[src/rtl/parking_slot_ctrl.sv]
// Car-park slot controller: per-slot occupancy/timestamps, check-in auto-assign, check-out duration.
// Latency: request rising edge detected at edge N, done/err pulse after edge N+1.
// Backpressure: busy for one cycle after detection; request edges seen while busy are dropped.
module parking_slot_ctrl #(
    parameter int NSLOT = 6,
    parameter int TW    = 11
) (
    input  logic             clk,
    input  logic             rst_n,
    input  logic             checkin_req,
    input  logic             checkout_req,
    input  logic [3:0]       selector,
    input  logic [TW-1:0]    timer,
    output logic [NSLOT-1:0] occupied,
    output logic [2:0]       free_count,
    output logic             full,
    output logic             busy,
    output logic             done,
    output logic             err,
    output logic [1:0]       err_code,
    output logic [2:0]       slot_out,
    output logic [TW-1:0]    duration
);

    typedef enum logic {IDLE, EXEC} state_t;
    typedef enum logic [1:0] {OP_IN, OP_OUT, OP_BOTH} op_t;

    state_t           state_q, state_d;
    op_t              op_q, ev_op;
    logic             in_q, out_q;
    logic             in_ev, out_ev, accept;
    logic [3:0]       sel_q;
    logic [TW-1:0]    snap_q;
    logic [TW-1:0]    ts_q [NSLOT];

    logic             free_found, sel_ok, ok;
    logic [2:0]       free_slot, tgt, free_n;
    logic [1:0]       code;
    logic [NSLOT-1:0] tgt_mask, occ_n;
    logic [TW-1:0]    ts_sel, dur_n;

    // History resets to 1 so a level already high at reset release is not an edge.
    assign in_ev  = checkin_req  & ~in_q;
    assign out_ev = checkout_req & ~out_q;
    assign accept = (state_q == IDLE) && (in_ev || out_ev);
    assign busy   = (state_q == EXEC);

    always_comb begin
        state_d = state_q;
        ev_op   = OP_IN;
        if (in_ev && out_ev)
            ev_op = OP_BOTH;
        else if (out_ev)
            ev_op = OP_OUT;
        case (state_q)
            IDLE:    if (accept) state_d = EXEC;
            EXEC:    state_d = IDLE;
            default: state_d = IDLE;
        endcase
    end

    always_comb begin
        free_found = 1'b0;
        free_slot  = 3'd0;
        for (int i = NSLOT - 1; i >= 0; i--) begin
            if (!occupied[i]) begin
                free_found = 1'b1;
                free_slot  = 3'(i + 1);
            end
        end
        sel_ok   = (sel_q != 4'd0) && (sel_q <= 4'(NSLOT));
        tgt      = (op_q == OP_IN && sel_q == 4'd0) ? free_slot : sel_q[2:0];
        // tgt of 0 shifts the bit out, giving an empty mask.
        tgt_mask = NSLOT'(1) << (tgt - 3'd1);
        ts_sel   = '0;
        for (int i = 0; i < NSLOT; i++) begin
            if (tgt_mask[i]) ts_sel = ts_q[i];
        end
        dur_n = snap_q - ts_sel;

        ok    = 1'b0;
        code  = 2'd0;
        occ_n = occupied;
        case (op_q)
            OP_IN: begin
                if (sel_q == 4'd0)
                    code = free_found ? 2'd0 : 2'd2;
                else if (!sel_ok)
                    code = 2'd1;
                else if (|(occupied & tgt_mask))
                    code = 2'd2;
                ok = (code == 2'd0);
                if (ok) occ_n = occupied | tgt_mask;
            end
            OP_OUT: begin
                if (!sel_ok)
                    code = 2'd1;
                else if (!(|(occupied & tgt_mask)))
                    code = 2'd3;
                ok = (code == 2'd0);
                if (ok) occ_n = occupied & ~tgt_mask;
            end
            default: code = 2'd1;
        endcase

        free_n = 3'd0;
        for (int i = 0; i < NSLOT; i++) begin
            if (!occ_n[i]) free_n = free_n + 3'd1;
        end
    end

    always_ff @(posedge clk or negedge rst_n) begin
        if (!rst_n) begin
            state_q    <= IDLE;
            in_q       <= 1'b1;
            out_q      <= 1'b1;
            op_q       <= OP_IN;
            sel_q      <= 4'd0;
            snap_q     <= '0;
            occupied   <= '0;
            free_count <= 3'(NSLOT);
            full       <= 1'b0;
            done       <= 1'b0;
            err        <= 1'b0;
            err_code   <= 2'd0;
            slot_out   <= 3'd0;
            duration   <= '0;
            for (int i = 0; i < NSLOT; i++) ts_q[i] <= '0;
        end else begin
            state_q <= state_d;
            in_q    <= checkin_req;
            out_q   <= checkout_req;
            done    <= 1'b0;
            err     <= 1'b0;
            if (accept) begin
                op_q   <= ev_op;
                sel_q  <= selector;
                snap_q <= timer;
            end
            if (state_q == EXEC) begin
                if (ok) begin
                    occupied   <= occ_n;
                    free_count <= free_n;
                    full       <= (free_n == 3'd0);
                    slot_out   <= tgt;
                    done       <= 1'b1;
                    if (op_q == OP_IN) begin
                        for (int i = 0; i < NSLOT; i++)
                            if (tgt_mask[i]) ts_q[i] <= snap_q;
                    end else begin
                        duration <= dur_n;
                    end
                end else begin
                    err      <= 1'b1;
                    err_code <= code;
                end
            end
        end
    end

endmodule

[config.mk]
export PLATFORM = asap7
export DESIGN_NAME = parking_slot_ctrl
export DESIGN_NICKNAME = d
export VERILOG_FILES = /design/src/rtl/parking_slot_ctrl.sv
export SDC_FILE = /design/constraint.sdc
export NUM_CORES = 1
export LEC_CHECK = 0
export ABC_CLOCK_PERIOD_IN_PS = 970
export BUFFER_PORTS_ARGS = -buffer_cell BUFx2_ASAP7_75t_R
export CORE_MARGIN = 0.5
export CORE_UTILIZATION = 41
export CORNER = BC
export DETAILED_ROUTE_END_ITERATION = 12
export PLACE_DENSITY_LB_ADDON = 0.08
export REMOVE_ABC_BUFFERS = 1
export SYNTH_ARGS = -nofsm -noshare
export SYNTH_HDL_FRONTEND = slang
export SYNTH_SLANG_ARGS = --single-unit
[constraint.sdc]
# times in ps, capacitances in fF
create_clock -name clk -period 970 [get_ports clk]
set_clock_uncertainty 10 [all_clocks]
set_input_delay 0 -clock clk [delete_from_list [all_inputs] [get_ports clk]]
set_output_delay 0 -clock clk [all_outputs]
set_load 2 [all_outputs]
==> results.yml, run 1 <==
power:
  netSwitchingFraction_pct: 35.9
  p_leak_nw: 60.0
  net-switching-power_w: 0.000320
  p_int_w: 0.000571
  power.density_nw_per_um2: 7470
  power.total_w: 0.000891
  clkPwrFrac_pct: 24.6
  ir_drop_v: 0.00204
  p_comb_share_pct: 40.5
  power_frac_seq_pct: 34.9
logic_synthesis:
  syn-cell-area_um2: 97.6
  yosysSeqAreaShare_pct: 44.3
  syn_inst: 663
  syn_avg_cell_area_um2: 0.147
  yosys-top-cells-count: "114 x DFFASRHQNx1, 74 x AND2x2, 55 x NAND2x1, 53 x INVx1, 49 x AOI21x1"
  ys.flop_type: "DFFASRHQNx1"
  synth_top_cell_by_area: "DFFASRHQNx1"
  synth_seq_cells: 114
  yosys.area.top_type_share_pct: 44.3
  synthArstFlopShare_pct: 100
  synth.area.top_cells: "DFFASRHQNx1 44%, AND2x2 6.6%, AOI21x1 5.9%"
  yosys_warnings: 1
  synthDistinctLibCells: 47
  yosysMostFrequentCell: "DFFASRHQNx1"
job:
  cap_viol_max_count: 0
clock_tree:
  numCtsBuffers: 17
  post-cts-setup-buffers: 0
  clk_pin_slew_worst_paths_ps: 12
  hold_buffers: 114
  clock_path_buffers: 2
  htreeDepth: 4
  cts_tree: "done"
  cts_root_buffer: "BUFx4"
  cts.sinks: 114
  clk_latency_ps: 63
critical_path:
  worst_setup_path_end_kind: "flip-flop"
  critPathLaunchType: "flip-flop"
  slowest_stage: "DFFASRHQNx1"
  critPathMaxStageDelay_ps: 82
  cp.arrival_ps: 628
  worstPathRequired_ps: 1007
  reg2regPathDepth: 16
  path_max_fanout: 18
  crit_chain: "AND4x1 > AND5x2 > OR2x2 > AO211x2 > OA22x2 > AOI21x1 > OR3x1 > OAI21x1 > OA21x2 > XNOR2x2 > XNOR2x2 > FAx1 > NAND2x1 > FAx1 > AND2x2 > AO21x1"
  r2r_start: "sel_q[0]$_DFFE_PN0P_"
  crit_path_start: "sel_q[0]$_DFFE_PN0P_"
  critPathKind: "flip-flop to flip-flop"
global_route:
  use_m2_pct: 25.7
  top_usage_layer: "M2"
  grt_pass1_vias: 6528
  grt_max_degree: 111
  grt_pass1_wl_mm: 3.50
  grt_usage_pct: 10.6
  m3_usage_pct: 21.8
  m4_usage_pct: 2.23
  overflow: 0
cells_and_area:
  drive_gt1_share_pct: 40.1
  area_delta_synth_final_pct: 22.1
  finalNetCount: 935
  antenna_cells: 0
place:
  portBuffers: 47
  dpl.hpwl_mm: 1.52
  gpl.final_weighted_congestion: 0.583
route:
  vias: 7132
  first_pass_iters: 4
  drt_iter0_drc: 107
  wirelength_mm: 2.26
  avgViaCountPerCell: 6.86
  ant_nets: 0
  drc_errors: 0
  wl_per_cell_um: 2.18
floorplan:
  core_um2: 237
  die-area_um2: 270
  fp-row-count: 57
  start_util_pct: 41.2
  io_pins: 48
  die-height_um: 16.4
  chipWidth_um: 16.4
timing:
  setup_viol: 0
  finalHoldViolations: 0
  max-slew-margin-rel_pct: 31.5
  final.setup.tns_ps: 0
  period_share_pct: 60.9
  rsz0062_at_grt: "no"
  slew_viol_final: 0
  fmax_ghz: 1.69
  tightest_slew_ps: 219
  period_needed_ps: 591
hold_path:
  hold_path_depth: 8
  hold_class: "input port to flip-flop"
  min_from: "timer[2]"
status:
  status: "complete, no violations"
==> placed cells by master (no fill, tap or decap), drive strengths merged, types with 2 or more instances in the layout <==
| cell | n |
|---|---|
| AND2 | 74 |
| MAJ | 7 |
| BUF | 184 |
| AOI221 | 2 |
| OAI21 | 15 |
| OA21 | 43 |
| OR3 | 25 |
| NAND3 | 4 |
| TIEHI | 114 |
| OAI22 | 10 |
| NOR2 | 28 |
| OA22 | 5 |
| OA211 | 8 |
| OR4 | 5 |
| OA221 | 2 |
| AO21 | 43 |
| AO221 | 8 |
| FA | 3 |
| INV | 64 |
| AOI211 | 3 |
| AND5 | 4 |
| AOI21 | 49 |
| XOR2 | 9 |
| XNOR2 | 11 |
| AND3 | 16 |
| DFFASRHQN | 114 |
| AND4 | 3 |
| AO32 | 3 |
| NAND2 | 55 |
| AO211 | 2 |
| OR2 | 7 |
==> registers in the layout, indices dropped and copies added, names as in the netlist, 2 cells and up <==
| signal | count |
|---|---|
| free_count | 3 |
| op_q | 2 |
| slot_out | 3 |
| err_code | 2 |
| occupied | 6 |
| snap_q | 11 |
| sel_q | 4 |
| duration | 11 |
| ts_q | 66 |
==> worst max-delay path: cells and delay by family (launching register included) <==
kind,cells,cell delay [ps]
DFF,1,82
xor gates and xnor gates,2,48
adders and majority gates,2,84
and+or+nand+nor,6,217
AOI/OAI and AO/OA,6,127
==> path summary, 6_finish.rpt <==
| kind | endpoint | slack (ps) |
|---|---|---|
| min reg2reg | err_code[1]$_DFFE_PN0P_ | 28 |
| max reg2reg | free_count[1]$_DFFE_PN1P_ | 379 |
| min | snap_q[2]$_DFFE_PN0P_ | 11 |
| max | free_count[1]$_DFFE_PN1P_ | 379 |
| min in group asynchronous | in_q$_DFF_PN1_ | 15 |
| max in group asynchronous | snap_q[7]$_DFFE_PN0P_ | 833 |
==> through the flow <==
step	hold WS, ps	worst slack [ps]	utilization, %	std cells	cell area, µm²
detailed placement	-8.02	386	44.5	894	106
finish	10.8	379	50.3	1040	119
floorplan	-35.8	424	-	732	98.6
CTS	8.95	382	50.3	1040	119
global route	8.56	363	50.3	1040	119
global placement	-8.12	396	44.5	894	106
==> final cells by class <==
type | instances | area (µm²)
tie | 114 | 4.99
fill | 1266 | 118
sequential | 114 | 43.2
multi-input combinational | 450 | 48.0
clock buffer | 22 | 4.48
clock inverter | 10 | 0.846
tap | 114 | 3.32
timing repair buffer | 162 | 12.0
inverter | 54 | 2.39
==> routing by layer <==
metal / wire length [µm] / vias to the layer above
M1: - / 2631
M5: 38 / 0
M4: 147 / 50
M6: 0 / 0
M7: 0 / -
M2: 923 / 4123
M3: 1150 / 328
==> power by group through the flow <==
| stage | clock, W | sequential [W] | combinational [W] |
|---|---|---|---|
| floorplan | 0 | 0.000302 | 0.000296 |
| global placement | 0 | 0.000315 | 0.000345 |
| detailed placement | 0 | 0.000314 | 0.000348 |
| CTS | 0.000222 | 0.000311 | 0.000362 |
| global route | 0.000227 | 0.000315 | 0.000377 |
| finish | 0.000219 | 0.000311 | 0.000361 |
==> logic make-up (layout without fill, tap and decap cells) <==
kind of cell,after synthesis,after routing,synth area share (%)
AOI/OAI and AO/OA,198,198,23.5
xor gates and xnor gates,20,20,3.30
adders and majority gates,10,10,1.57
buffers and inverters,98,248,6.53
DFF,114,114,44.3
other,1,114,0.0448
and+or+nand+nor,222,222,20.8
No activity file was read; power rests on OpenSTA's default activity.
==> run 2, diff against run 1 <==
--- a/config.mk
+++ b/config.mk
@@ -5,7 +5,7 @@
 export SDC_FILE = /design/constraint.sdc
 export NUM_CORES = 1
 export LEC_CHECK = 0
-export ABC_CLOCK_PERIOD_IN_PS = 970
+export ABC_CLOCK_PERIOD_IN_PS = 525
 export BUFFER_PORTS_ARGS = -buffer_cell BUFx2_ASAP7_75t_R
 export CORE_MARGIN = 0.5
 export CORE_UTILIZATION = 41
==> constraint.sdc (replaced) <==
# times in ps, capacitances in fF
create_clock -name clk -period 525 [get_ports clk]
set_clock_uncertainty 10 [all_clocks]
set_input_delay 0 -clock clk [delete_from_list [all_inputs] [get_ports clk]]
set_output_delay 0 -clock clk [all_outputs]
set_load 2 [all_outputs]
==> run 2 against run 1 <==
Effect of this change:
- total power up 85%
- maximum frequency rose by 16%
- critical path type unchanged
- via count increased by 2.2%
- largest power group unchanged
- wire length is 2.4% higher
- worst setup slack worse by 360 ps
- flip-flop and latch count unchanged
- core utilization increased by 0.27 points
==> results.yml, run 2 (synthesized netlist as in run 1, its figures left out) <==
route:
  wl_m3_mm: 1.18
  wirelength_mm: 2.32
  drc_errors: 0
  drt_iter0_drc: 168
  avgViaCountPerCell: 6.93
  vias: 7288
  m4_wirelength_um: 145
  wl_per_cell_um: 2.21
  ant_nets: 0
  first_pass_iters: 4
  wl_m2_um: 946
cells_and_area:
  final_cell_mix: "159 x BUFx2, 114 x DFFASRHQNx1, 114 x TIEHIx1"
  antenna_cells: 0
  fin_util_pct: 50.6
  top_regs: "ts_q x66, duration x11, snap_q x11"
  multiInputGateArea_um2: 48.0
  largest_reg_flops: 66
  final_common_cell: "BUFx2"
  finalNetCount: 946
  seqCellArea_um2: 43.2
  regMostFlops: "ts_q"
  drive_gt1_share_pct: 40.9
  stdcell_area_um2: 120
  area_delta_synth_final_pct: 22.8
  fillers: 1233
clock_tree:
  clock_path_buffers: 2
  numCtsBuffers: 17
  clk_latency_ps: 64
  cts_root_buffer: "BUFx4"
  htreeDepth: 4
  cts.sinks: 114
  clk_pin_slew_worst_paths_ps: 13
  cts_tree: "done"
timing:
  final.setup.tns_ps: 0
  fmax_ghz: 1.97
  tightest_slew_ps: 145
  period_share_pct: 96.6
  timing.final.ws_setup_ps: 17.7
  rsz0062_at_grt: "no"
  period_needed_ps: 507
  finalHoldViolations: 0
  max-slew-margin-rel_pct: 54.7
  setup_viol: 0
  slew_viol_final: 0
global_route:
  grt_usage_pct: 10.8
  overflow: 0
  grt_pass1_vias: 6672
  grt_max_degree: 76
  grt_pass1_wl_mm: 3.58
floorplan:
  die-height_um: 16.4
  core_um2: 237
  fp-row-count: 57
  die-area_um2: 270
  chipWidth_um: 16.4
  start_util_pct: 41.2
  io_pins: 48
critical_path:
  crit_chain: "AND4x2 > AND5x2 > OR2x2 > AO211x2 > OA22x2 > AOI21x1 > OR3x1 > OAI21x1 > OA21x2 > XNOR2x2 > XNOR2x2 > FAx1 > NAND2x1 > FAx1 > AND2x2 > AO21x1"
  critPathTopFamily: "simple AND/OR/NAND/NOR gates"
  cp.arrival_ps: 545
  critPathLaunchType: "flip-flop"
  worstPathRequired_ps: 563
  critPathKind: "flip-flop to flip-flop"
  critPathMaxStageDelay_ps: 51
  crit_buf_inv: 0
  r2r-end: "free_count[1]$_DFFE_PN1P_"
  path_max_fanout: 8
  worst_setup_path_end_kind: "flip-flop"
  rrSetupSlack_ps: 18
  reg2regPathDepth: 16
  slowest_stage: "DFFASRHQNx1"
  r2r_start: "sel_q[2]$_DFFE_PN0P_"
status:
  status: "complete, no violations"
place:
  portBuffers: 47
  placed_area_um2: 107
  gpl.final_weighted_congestion: 0.592
  dpl.hpwl_mm: 1.54
  place_ws_ps: 14.0
job:
  cap_viol_max_count: 0
power:
  p_leak_nw: 60.7
  ir_drop_v: 0.00365
  power.total_w: 0.00165
  power.density_nw_per_um2: 13800
hold_path:
  hold_class: "input port to async pin"
==> run 2: metrics by stage <==
| step | std cells | hold slack, ps |
|---|---|---|
| 2_1_floorplan | 732 | -35.8 |
| 3_3_place_gp | 906 | -7.96 |
| 3_5_place_dp | 906 | -7.85 |
| 4_1_cts | 1049 | 0.0255 |
| 5_1_grt | 1051 | 7.17 |
| 6_report | 1051 | 4.25 |
==> run 2: worst max-delay path by stage <==
stage / startpoint / endpoint / slack, ps / cells past startpoint
finish: sel_q[2]$_DFFE_PN0P_ / free_count[1]$_DFFE_PN1P_ / 18 / 16
global route: sel_q[2]$_DFFE_PN0P_ / free_count[1]$_DFFE_PN1P_ / 5 / 16
CTS: sel_q[2]$_DFFE_PN0P_ / free_count[1]$_DFFE_PN1P_ / 10 / 16
detailed placement: sel_q[2]$_DFFE_PN0P_ / free_count[1]$_DFFE_PN1P_ / 14 / 16
global placement: sel_q[2]$_DFFE_PN0P_ / free_count[1]$_DFFE_PN1P_ / 21 / 16
floorplan: sel_q[0]$_DFFE_PN0P_ / free_count[1]$_DFFE_PN1P_ / -21 / 16
==> run 2: final cells by class <==
class | instances | area share, %
Sequential cell | 114 | 36.0
Tie cell | 114 | 4.16
Tap cell | 114 | 2.77
Clock inverter | 13 | 1.02
Clock buffer | 19 | 3.20
Timing Repair Buffer | 173 | 10.7
Inverter | 54 | 1.99
Multi-Input combinational cell | 450 | 40.1
==> run 2: routing by layer <==
layer | vias up | global-route usage [%] | share of wire, %
M1 | 2652 | - | -
M2 | 4224 | 26.3 | 41
M3 | 349 | 22.2 | 51
M4 | 63 | 2.01 | 6.3
M5 | 0 | 2.32 | 1.9
M6 | 0 | 0 | 0
M7 | - | 0 | 0
==> run 2: power by group <==
| group | switching (W) | internal, W | total (W) |
|---|---|---|---|
| logic | 0.000328 | 0.000367 | 0.000696 |
| clock network | 0.000168 | 0.000222 | 0.000390 |
| registers | 0.000112 | 0.000451 | 0.000563 |
| total | 0.000609 | 0.00104 | 0.00165 |
==> run 2: what timing repair did <==
action,in CTS,in global routing
hold buffers,111,1
setup buffers,0,1
hold endpoints to repair,59,1
gates resized for setup,0,1
setup endpoints to repair,0,1
==> run 2: tightest hold or removal path: cells and delay by family <==
family	cells	cell delay (ps)
buffers and inverters	6	98
==> run 3, diff against run 2 <==
--- a/config.mk
+++ b/config.mk
@@ -5,11 +5,13 @@
 export SDC_FILE = /design/constraint.sdc
 export NUM_CORES = 1
 export LEC_CHECK = 0
+export ABC_AREA = 1
 export ABC_CLOCK_PERIOD_IN_PS = 525
 export BUFFER_PORTS_ARGS = -buffer_cell BUFx2_ASAP7_75t_R
 export CORE_MARGIN = 0.5
 export CORE_UTILIZATION = 41
 export CORNER = BC
+export CTS_CLUSTER_SIZE = 12
 export DETAILED_ROUTE_END_ITERATION = 12
 export PLACE_DENSITY_LB_ADDON = 0.08
 export REMOVE_ABC_BUFFERS = 1
==> run 3 against run 2 <==
Effect of this change:
- maximum frequency shrank 0.50%
- design area grew 5.8%
- global-route usage shrank 0.55 points
- clock power grew 2%
- count of clock-buffer cells in the layout grew 4
- non-clock buffer count grew 12
- flip-flop and latch count is the same
- via count grew 3.1%
- critical path depth grew 8
- critical path type unchanged
==> results.yml, run 3 <==
logic_synthesis:
  ys.flop_type: "DFFASRHQNx1"
  synth_seq_cells: 114
  yosys.area.top_type_share_pct: 42.2
  synthArstFlopShare_pct: 100
  yosys_warnings: 1
  synth_top_cell_by_area: "DFFASRHQNx1"
  syn_inst: 756
  synth.area.top_cells: "DFFASRHQNx1 42%, NOR2x1 10%, AO21x1 6.9%"
  yosysMostFrequentCell: "NOR2x1"
  syn_avg_cell_area_um2: 0.136
  yosys-top-cells-count: "117 x NOR2x1, 114 x DFFASRHQNx1, 106 x INVx1, 81 x AO21x1, 79 x NAND2x1"
  synthDistinctLibCells: 36
  yosysSeqAreaShare_pct: 42.2
  syn-cell-area_um2: 102
place:
  portBuffers: 47
  dpl.hpwl_mm: 1.55
  gpl.final_weighted_congestion: 0.578
  placed_area_um2: 113
  place_ws_ps: 11.2
critical_path:
  critPathTopFamily: "simple AND/OR/NAND/NOR gates"
  critPathMaxStageDelay_ps: 57
  slowest_stage: "DFFASRHQNx1"
  critPathLaunchType: "flip-flop"
  rrSetupSlack_ps: 15
  path_max_fanout: 5
  crit_top_cell: "NAND2x1"
  worstPathRequired_ps: 561
  cp.arrival_ps: 546
  crit_buf_inv: 5
  crit_chain: "NOR2x1 > NAND2x1 > NOR2x1 > AOI21x1 > BUFx3 > NAND2x2 > INVx2 > AOI221x1 > NAND2x1 > AOI21x1 > NAND2x2 > INVx1 > AO21x1 > OAI21x1 > INVx1 > NAND2x1 > NAND2x1 > XOR2x2 > FAx1 > INVx1 > OR2x2 > FAx1 > AND3x1 > AO21x1"
  critPathKind: "flip-flop to flip-flop"
  worst_setup_path_end_kind: "flip-flop"
floorplan:
  io_pins: 48
  core_um2: 247
  die-height_um: 16.8
  die-area_um2: 283
  chipWidth_um: 16.8
  fp-row-count: 58
  start_util_pct: 41.5
power:
  power.density_nw_per_um2: 13900
  power.total_w: 0.00176
  p_leak_nw: 62.1
  ir_drop_v: 0.00475
clock_tree:
  htreeDepth: 4
  cts_resized: 0
  cts_tree: "done"
  cts.sinks: 114
  clk_latency_ps: 62
  clock_path_buffers: 2
  clk_pin_slew_worst_paths_ps: 12
  cts_root_buffer: "BUFx4"
  numCtsBuffers: 17
route:
  wl_per_cell_um: 1.97
  wirelength_mm: 2.30
  vias: 7511
  avgViaCountPerCell: 6.43
  first_pass_iters: 4
  drt_iter0_drc: 128
  ant_nets: 0
  drc_errors: 0
cells_and_area:
  multiInputGateArea_um2: 50.7
  stdcell_area_um2: 127
  fillers: 1341
  finalNetCount: 1061
  top_regs: "ts_q x66, duration x11, snap_q x11"
  antenna_cells: 0
  largest_reg_flops: 66
  area_delta_synth_final_pct: 23.8
  drive_gt1_share_pct: 29.6
  final_common_cell: "BUFx2"
  final_cell_mix: "162 x BUFx2, 117 x NOR2x1, 114 x DFFASRHQNx1, 114 x TIEHIx1, 106 x INVx1"
  seqCellArea_um2: 43.2
  regMostFlops: "ts_q"
timing:
  period_needed_ps: 510
  finalHoldViolations: 0
  period_share_pct: 97.1
  tightest_slew_ps: 196
  fmax_ghz: 1.96
  timing.final.ws_setup_ps: 15.2
  slew_viol_final: 0
  max-slew-margin-rel_pct: 38.8
  setup_viol: 0
global_route:
  grt_pass1_vias: 6958
  grt_usage_pct: 10.2
  overflow: 0
  grt_pass1_wl_mm: 3.61
  grt_max_degree: 65
job:
  cap_viol_max_count: 0
hold_path:
  hold_class: "input port to flip-flop"
status:
  status: "complete, no violations"
[run 3: cell types whose count changed after synthesis, sizes merged, moves of 22 or more]
cell / previous run / this run
AND2: 74 / 11
NOR2: 28 / 121
OR3: 25 / 1
INV: 54 / 117
AO21: 43 / 81
AOI21: 49 / 19
NAND3: 4 / 26
NAND2: 55 / 89
[run 3: where the power goes]
part	leakage (nW)	switching (W)	internal (W)	total [W]
Combinational	44.9	0.000445	0.000371	0.000816
Clock	4.77	0.000157	0.000242	0.000399
Sequential	12.4	0.0000976	0.000447	0.000544
Total	62.1	0.000699	0.00106	0.00176
[run 3: path summary, 6_finish.rpt]
path | start | to | depth (start not counted)
setup / recovery | occupied[2]$_DFFE_PN0P_ | free_count[1]$_DFFE_PN1P_ | 24
hold / removal | timer[10] | snap_q[10]$_DFFE_PN0P_ | 8
setup reg to reg | occupied[2]$_DFFE_PN0P_ | free_count[1]$_DFFE_PN1P_ | 24
hold reg to reg | err_code[0]$_DFFE_PN0P_ | err_code[0]$_DFFE_PN0P_ | 1
max in group asynchronous | rst_n | ts_q[40]$_DFFE_PN0P_ | 9
min in group asynchronous | rst_n | in_q$_DFF_PN1_ | 8
[run 3: what timing repair did]
action | in CTS | in global routing
endpoints found under the setup margin | 0 | 1
hold buffers | 113 | 0
hold endpoints to repair | 69 | 0
setup buffers | 0 | 8
[run 3: worst register-to-register path: cells and delay by family, from the launching register on]
kind            cells  stage delay, ps
buf+inv             5              75
fa+ha+maj           2              66
compound gates      6             105
flops               1              57
xor+xnor            1              26
simple gates       10             155
[run 3: layout make-up]
class | instances | share of cell area [%]
sequential | 114 | 34.1
clock buffer | 23 | 3.46
timing repair buffer | 185 | 11.1
tap | 116 | 2.67
clock inverter | 9 | 0.655
inverter | 117 | 4.20
tie | 114 | 3.93
multi-input combinational | 490 | 40.0
[run 3: kinds of logic (layout without fill, tap and decap cells)]
kind of cell / Yosys count / after routing / share of synthesized area, %
compound gates: 189 / 189 / 18.9
xor+xnor: 9 / 9 / 1.41
fa+ha+maj: 3 / 3 / 0.598
buf+inv: 151 / 334 / 8.34
flops: 114 / 114 / 42.2
other cells: 1 / 114 / 0.0427
simple gates: 289 / 289 / 28.5
[run 3: metal layers]
layer	vias to the layer above	global-route usage, %	wire, µm
M1	2866	-	-
M2	4251	23.9	921
M3	351	21.7	1200
M4	43	2.37	150
M5	0	1.86	31
M6	0	0	0
M7	-	0	0
[run 3: metrics by stage]
step	instances	hold slack, ps	TNS, ps	utilization (%)
2_1_floorplan	835	-35.8	-31.6	-
3_3_place_gp	1015	-7.89	0	45.6
3_5_place_dp	1015	-7.62	0	45.6
4_1_cts	1160	8.88	0	51.0
5_1_grt	1168	8.77	-0.815	51.4
6_report	1168	10.9	0	51.4
